**config.mk**
```make
export PLATFORM = asap7
export DESIGN_NAME = pea_result_drain
export DESIGN_NICKNAME = d
export VERILOG_FILES = /design/src/rtl/pea_drain_pkg.sv /design/src/rtl/pea_result_drain.sv
export SDC_FILE = /design/constraint.sdc
export NUM_CORES = 1
export LEC_CHECK = 0
export BUFFER_PORTS_ARGS = -buffer_cell BUFx2_ASAP7_75t_R
export CAP_MARGIN = 15
export CORE_ASPECT_RATIO = 0.5
export CORE_MARGIN = 1
export CORE_UTILIZATION = 25
export CORNER = TC
export CTS_CLUSTER_DIAMETER = 8
export DETAILED_ROUTE_END_ITERATION = 10
export PLACE_DENSITY = 0.52
export SETUP_SLACK_MARGIN = 40.0
export SYNTH_ARGS = -nofsm -noshare
export SYNTH_HDL_FRONTEND = slang
export SYNTH_SLANG_ARGS = --single-unit
```
**constraint.sdc**
```tcl
# times in ps, capacitances in fF
create_clock -name clk -period 260 [get_ports clk]
set_clock_uncertainty 15 [all_clocks]
set_input_delay 0 -clock clk [delete_from_list [all_inputs] [get_ports clk]]
set_output_delay 0 -clock clk [all_outputs]
set_load 1 [all_outputs]
```
**src/rtl/pea_drain_pkg.sv**
```systemverilog
// Shared definitions for the PEA result/status drain: state encoding and
// default widths for the FIFO entries, populations and counters.
package pea_drain_pkg;

    localparam int WIDTH_DEF = 32;
    localparam int POP_W_DEF = 5;
    localparam int CNT_W_DEF = 16;

    typedef enum logic [1:0] {
        IDLE    = 2'd0,
        READ    = 2'd1,
        CAPTURE = 2'd2,
        PRESENT = 2'd3
    } drain_state_t;

endpackage

```
**src/rtl/pea_result_drain.sv**
```systemverilog
// Drains the paired result/status FIFOs in lock-step, one entry pair per
// sequence, and hands each pair to a downstream sink over valid/ready with a
// running index. In flush mode the pair is popped and discarded instead.
// Population disagreement seen while idle raises a sticky error flag.
module pea_result_drain
    import pea_drain_pkg::*;
#(
    parameter int WIDTH = WIDTH_DEF,
    parameter int POP_W = POP_W_DEF,
    parameter int CNT_W = CNT_W_DEF
) (
    input  logic             clk,
    input  logic             rst,
    input  logic             drain_en,
    input  logic             flush,
    input  logic [POP_W-1:0] result_pop,
    input  logic [POP_W-1:0] status_pop,
    input  logic [WIDTH-1:0] result_dout,
    input  logic [WIDTH-1:0] status_dout,
    output logic             rd_en_result,
    output logic             rd_en_status,
    output logic             out_valid,
    input  logic             out_ready,
    output logic [WIDTH-1:0] out_result,
    output logic [WIDTH-1:0] out_status,
    output logic [CNT_W-1:0] out_index,
    output logic [CNT_W-1:0] drop_count,
    output logic             err_mismatch,
    output logic             busy
);

    localparam logic [POP_W-1:0] POP_ZERO = {POP_W{1'b0}};
    localparam logic [CNT_W-1:0] CNT_ZERO = {CNT_W{1'b0}};
    localparam logic [CNT_W-1:0] CNT_ONE  = {{(CNT_W-1){1'b0}}, 1'b1};
    localparam logic [WIDTH-1:0] DATA_ZERO = {WIDTH{1'b0}};

    drain_state_t state_r;
    logic         drop_mode_r;
    logic         mismatch_s;
    logic         qualify_s;

    // Decide whether the FIFO populations allow a safe lock-step pop.
    always_comb begin
        mismatch_s = 1'b0;
        qualify_s  = 1'b0;
        if (result_pop != status_pop) begin
            mismatch_s = 1'b1;
        end else begin
            mismatch_s = 1'b0;
        end
        if (drain_en && (result_pop != POP_ZERO) && !mismatch_s) begin
            qualify_s = 1'b1;
        end else begin
            qualify_s = 1'b0;
        end
    end

    // Sequence FSM; every output is a register updated alongside the state.
    always_ff @(posedge clk) begin
        if (rst) begin
            state_r      <= IDLE;
            drop_mode_r  <= 1'b0;
            rd_en_result <= 1'b0;
            rd_en_status <= 1'b0;
            out_valid    <= 1'b0;
            out_result   <= DATA_ZERO;
            out_status   <= DATA_ZERO;
            out_index    <= CNT_ZERO;
            drop_count   <= CNT_ZERO;
            err_mismatch <= 1'b0;
            busy         <= 1'b0;
        end else begin
            case (state_r)
                IDLE: begin
                    if (mismatch_s) begin
                        err_mismatch <= 1'b1;
                    end
                    if (qualify_s) begin
                        state_r      <= READ;
                        drop_mode_r  <= flush;
                        rd_en_result <= 1'b1;
                        rd_en_status <= 1'b1;
                        busy         <= 1'b1;
                    end else begin
                        state_r <= IDLE;
                        busy    <= 1'b0;
                    end
                end
                READ: begin
                    // Pop strobes last exactly one cycle per sequence.
                    rd_en_result <= 1'b0;
                    rd_en_status <= 1'b0;
                    state_r      <= CAPTURE;
                end
                CAPTURE: begin
                    // FIFO read data is valid now, one cycle after the pop.
                    if (drop_mode_r) begin
                        drop_count <= drop_count + CNT_ONE;
                        state_r    <= IDLE;
                        busy       <= 1'b0;
                    end else begin
                        out_result <= result_dout;
                        out_status <= status_dout;
                        out_valid  <= 1'b1;
                        state_r    <= PRESENT;
                    end
                end
                PRESENT: begin
                    if (out_ready) begin
                        out_valid <= 1'b0;
                        out_index <= out_index + CNT_ONE;
                        state_r   <= IDLE;
                        busy      <= 1'b0;
                    end else begin
                        state_r <= PRESENT;
                    end
                end
                default: begin
                    state_r      <= IDLE;
                    rd_en_result <= 1'b0;
                    rd_en_status <= 1'b0;
                    out_valid    <= 1'b0;
                    busy         <= 1'b0;
                end
            endcase
        end
    end

endmodule

```
==> out/metrics.csv, run 1 <==
metric;value;unit
Clk pin slew, worst setup/hold paths;22;ps
clk buf depth;2;
Hold Path Class;in2reg;
vias in the first global route;6037;
Final ANT Viol Nets;0;
post-synthesis sequential area ratio;45.5;%
Final Cycle Share;104;%
register share of total power;52.8;%
Die W;25.0;um
max_cap viols;0;
Worst EP arrival;299;ps
Mapped Avg Cell Area;0.130;um2
kind of cell adding the most delay to the critical path;buffers and inverters;
initial DRC count;88;
GRT overflow;0;
Yosys cell types;30;
drt pass-1 iters;4;
Crit Path Category;reg2reg;
Clk pwr share;37.0;%
Lkg Pwr;123;nW
failing checks;negative setup slack;
Pint;0.680;mW
Post-Syn Instances;510;
Logic pwr share;10.3;%
Overall Power;0.886;mW
synth warn;1;
M3 routed WL;910;um
P_sw;0.205;mW
wl on M2;645;um
# H-tree levels;3;
Netlist Area Pre-Place;66.0;um2
IO buf count;179;
hpwl dp;1210;um
routed len/inst;1.76;um
final core occ;41.7;%
Num CTS Buffers;9;
RSZ-0062 raised after global routing;true;
Critical Path End Type;flip-flop;
flops & latches, synth;103;
commonest non-fill, non-tap cells in the layout;BUFx2, INVx1, DFFHQNx1;
Placer Congestion;0.535;
Net Count, Synth;589;
largest net degree at the start of global routing;50;
Sink Count;103;
Worst Tran Pin Value;87.9;ps
Overall Global Routing Usage;6.42;%
Switching Share;23.2;%
worst setup margin;-9.49;ps
Crit path largest cell delay;60;ps
pwr dens;8170;mW/mm2
Die Y;13.5;um
Die ar.;337;um2
io pins;180;
Slew HR;72.5;%
row count;42;
pre-CTS setup slack;-6.49;ps
worst-path cell chain;BUFx6f -> INVx6 -> OR3x2 -> BUFx4f -> BUFx12f -> AO221x1 -> INVx1;
share of the synthesized area in the top cell type;45.5;%
antenna cell count;0;
Final Net Count;1021;
Crit Path Max Fanout;10;
WP buf/inv;5;
fin. max-slew vios;0;
CP max-delay cell;DFFHQNx1;
first-pass GRT wire length;2770;um
Via Count;6187;
Core ar.;260;um2
CTS tree;done;
clock latency on the worst-skew pair;57;ps
endpoints failing hold;0;
status;finished, violations left;
drt drc;0;
Detailed Route WL;1810;um
Max Freq;3710;MHz
hold slack;8.79;ps
Tmin final;269;ps
Max VDD drop;3.97;mV
Final setup viols;60;
share of layout cells above drive strength 1;65.9;%
M4 wire length;107;um
CTS Root Cell;BUFx8;
Critical Path RT;290;ps
Yosys top cell by area;DFFHQNx1;
Vias/cell;6.00;
most common cell after layout, fill and taps aside;BUFx2;
Initial Util;25.4;%
Layout area overhead;64.1;%
Setup crit start kind;flip-flop;
Synth area leaders;DFFHQNx1, OA211x2, NAND2x1, INVx1, XNOR2x2;
[logic make-up (layout without fill, tap and decap cells)]
family,count (synthesis),after routing,share of synthesized area (%)
flops,103,103,45.5
compound gates,105,105,18.4
buf+inv,137,574,11.2
simple gates,154,154,22.3
xor+xnor,11,11,2.67
[layer usage]
metal  vias up  share of wire, %  track usage (%)
M6           0                 0                0
M5           0               8.3             3.34
M3         313                50             13.5
M4         165               5.9             2.21
M1        2540                 -                -
M7           -                 0                0
M2        3169                36             12.3
[repair_timing]
action                     in CTS  in global routing
setup buffers                  16                  8
pin swaps                      24                 23
hold endpoints to repair       78                 38
resized for setup              35                 17
setup endpoints to repair      98                 98
gates cloned                    5                  1
hold buffers                  165                 38
[stage by stage]
step | setup TNS (ps) | instance area (um2) | instances
after floorplan | -1.27 | 69.4 | 510
after global placement | -27.2 | 85.1 | 782
after detailed placement | -124 | 85.1 | 782
after CTS | -55.4 | 104 | 984
after global routing | -768 | 108 | 1031
final | -307 | 108 | 1031
[power by group through the flow]
| stage | Combinational [mW] | Sequential [mW] | Clock [mW] |
|---|---|---|---|
| floorplan | 0.0148 | 0.487 | 0 |
| global placement | 0.0380 | 0.487 | 0 |
| detailed placement | 0.0381 | 0.487 | 0 |
| CTS | 0.0802 | 0.468 | 0.336 |
| global route | 0.0948 | 0.467 | 0.350 |
| finish | 0.0908 | 0.468 | 0.328 |
[path summary, 6_finish.rpt]
path	from	end	slack, ps	depth (start not counted)
worst max register to register	state_r[0]$_SDFF_PP0_	state_r[1]$_SDFF_PP0_	-9	7
worst min-delay path	status_dout[3]	out_status[3]$_SDFFE_PP0P_	9	5
worst min register to register	drop_count[14]$_SDFFE_PP0P_	drop_count[14]$_SDFFE_PP0P_	42	1
worst max-delay path	state_r[0]$_SDFF_PP0_	state_r[1]$_SDFF_PP0_	-9	7
[sequential cells by signal, indices dropped and copies added (netlist names), 2 cells and up]
| register | count |
|---|---|
| out_status | 32 |
| drop_count | 16 |
| out_result | 32 |
| state_r | 2 |
| out_index | 16 |
[cell usage after synthesis]
cell type and instances:
OR4x2 2, AND2x2 6, INVx1 104, AND5x1 6, OR3x1 16, INVx3 1, AND3x2 2, OR5x2 1
AND4x1 3, AND3x1 13, OA21x2 4, BUFx4f 1, OR4x1 7, OR2x2 7, XNOR2x2 11, AOI21x1 5
OAI21x1 13, OA211x2 70, DFFHQNx1 103, BUFx3 4, NAND2x1 70, BUFx6f 5, NOR2x1 7, BUFx2 22
OR5x1 6, AO221x1 1, OR2x6 1, AO21x1 10, OA31x2 2, NOR3x1 7
[final cells by class]
| cell class | count | area [um2] |
|---|---|---|
| Clock buffer | 12 | 1.92 |
| Clock inverter | 4 | 0.860 |
| Fill cell | 1201 | 152 |
| Inverter | 105 | 4.68 |
| Multi-Input combinational cell | 270 | 31.7 |
| Sequential cell | 103 | 30.0 |
| Tap cell | 84 | 2.45 |
| Timing Repair Buffer | 453 | 36.8 |
[worst reg2reg max path: cells and delay by family, from the launching register on]
| kind | cells | stage delay (ps) |
|---|---|---|
| AOI/OAI and AO/OA | 1 | 32 |
| buffers and inverters | 5 | 101 |
| and+or+nand+nor | 1 | 49 |
| DFF | 1 | 60 |
No activity file was read; power rests on OpenSTA's default activity.
==> run 2, diff against run 1 <==
--- a/config.mk
+++ b/config.mk
@@ -18,3 +18,4 @@
 export SYNTH_ARGS = -nofsm -noshare
 export SYNTH_HDL_FRONTEND = slang
 export SYNTH_SLANG_ARGS = --single-unit
+export TNS_END_PERCENT = 20
==> out/metrics.csv, run 2 (synthesis results as in run 1) <==
metric;value;unit
design area;102;um2
pwr dens;8680;mW/mm2
RSZ-0062 raised after global routing;true;
Clk pin slew, worst setup/hold paths;20;ps
Setup crit start kind;flip-flop;
antenna cell count;0;
Placer Congestion;0.535;
GRT overflow;0;
Slew HR;75.9;%
Sink Count;103;
worst-path cell chain;BUFx6f -> INVx6 -> OR3x2 -> BUFx12 -> NAND2x2 -> OA211x2;
Critical Path RT;290;ps
kind of cell adding the most delay to the critical path;buffers and inverters;
Hold Path Class;in2reg;
HP Start;rst;
Crit path largest cell delay;55;ps
initial DRC count;90;
row count;42;
io pins;180;
Worst Tran Pin Value;77.0;ps
Vias/cell;6.13;
Max Freq;3820;MHz
Setup crit start;state_r[0]$_SDFF_PP0_;
Layout area overhead;54.0;%
R2R setup slack;-2;ps
FF-to-FF path depth;6;
Die Y;13.5;um
Setup TNS;-1.69;ps
number of cells on the critical path;6;
Die W;25.0;um
Detailed Route WL;1800;um
Reg-to-Reg Start;state_r[0]$_SDFF_PP0_;
Num CTS Buffers;9;
Via Count;6164;
routed len/inst;1.79;um
CTS tree;done;
hold slack;3.27;ps
Crit Path Category;reg2reg;
Tmin final;262;ps
Critical Path End Type;flip-flop;
Core ar.;260;um2
fin. max-slew vios;0;
Initial Util;25.4;%
Final ANT Viol Nets;0;
drt pass-1 iters;4;
max_cap viols;0;
endpoints failing hold;0;
cell area after placement;83.4;um2
Lkg Pwr;108;nW
commonest non-fill, non-tap cells in the layout;BUFx2, INVx1, DFFHQNx1;
biggest regs;out_result: 32 flops, out_status: 32 flops;
Worst EP arrival;291;ps
largest net degree at the start of global routing;44;
Final Cycle Share;101;%
Max VDD drop;3.70;mV
Final Net Count;997;
vias in the first global route;6001;
worst hold path cell count;5;
hpwl dp;1210;um
Crit Path Max Fanout;22;
clk buf depth;2;
CTS Root Cell;BUFx8;
most common cell after layout, fill and taps aside;BUFx2;
worst setup margin;-1.69;ps
Die ar.;337;um2
IO buf count;179;
first-pass GRT wire length;2660;um
Final setup viols;1;
clock latency on the worst-skew pair;57;ps
status;finished, violations left;
failing checks;negative setup slack;
CP max-delay cell;DFFHQNx1;
share of layout cells above drive strength 1;61.6;%
drt drc;0;
Overall Global Routing Usage;6.23;%
pre-CTS setup slack;-15.4;ps
WP buf/inv;3;
# H-tree levels;3;
run 2: final timing paths:
path | endpoint
max | out_result[31]$_SDFFE_PP0P_
min | out_index[15]$_SDFFE_PP0P_
max reg2reg | out_result[31]$_SDFFE_PP0P_
min reg2reg | drop_count[14]$_SDFFE_PP0P_
run 2: report_power, final:
group	switching (mW)	internal, mW
sequential	0.000310	0.468
combinational	0.0300	0.0603
clock	0.171	0.153
total	0.202	0.681
run 2: worst register-to-register path: cells and delay by family, from the launching register on:
| family | cells | stage delay, ps |
|---|---|---|
| compound gates | 1 | 29 |
| flops | 1 | 55 |
| simple gates | 2 | 81 |
| buf+inv | 3 | 70 |
run 2: what timing repair did:
action,in CTS,in global routing
pin swaps,6,8
gates resized for setup,1,7
hold buffers,160,42
endpoints found under the hold margin,90,42
cloned,1,3
setup buffers,4,3
endpoints found under the setup margin,93,97
run 2: layout make-up:
| class | instances | area (um2) |
|---|---|---|
| Clock inverter | 3 | 0.321 |
| Inverter | 105 | 4.68 |
| Fill cell | 1234 | 159 |
| Multi-Input combinational cell | 271 | 29.6 |
| Sequential cell | 103 | 30.0 |
| Tap cell | 84 | 2.45 |
| Clock buffer | 12 | 1.97 |
| Timing Repair Buffer | 428 | 32.6 |
run 2: through the flow:
stage               instances  total power, mW  utilization, %
CTS                       958            0.879            37.6
finish                   1006            0.883            39.1
detailed placement        778            0.526            32.0
global placement          778            0.526            32.0
global route             1006            0.909            39.1
floorplan                 510            0.502               -
run 2: metal layers:
metal	global-route usage (%)	wire length (um)
M2	11.2	625
M3	13.4	911
M4	2.91	115
M5	2.94	144
M6	0	0
M7	0	0
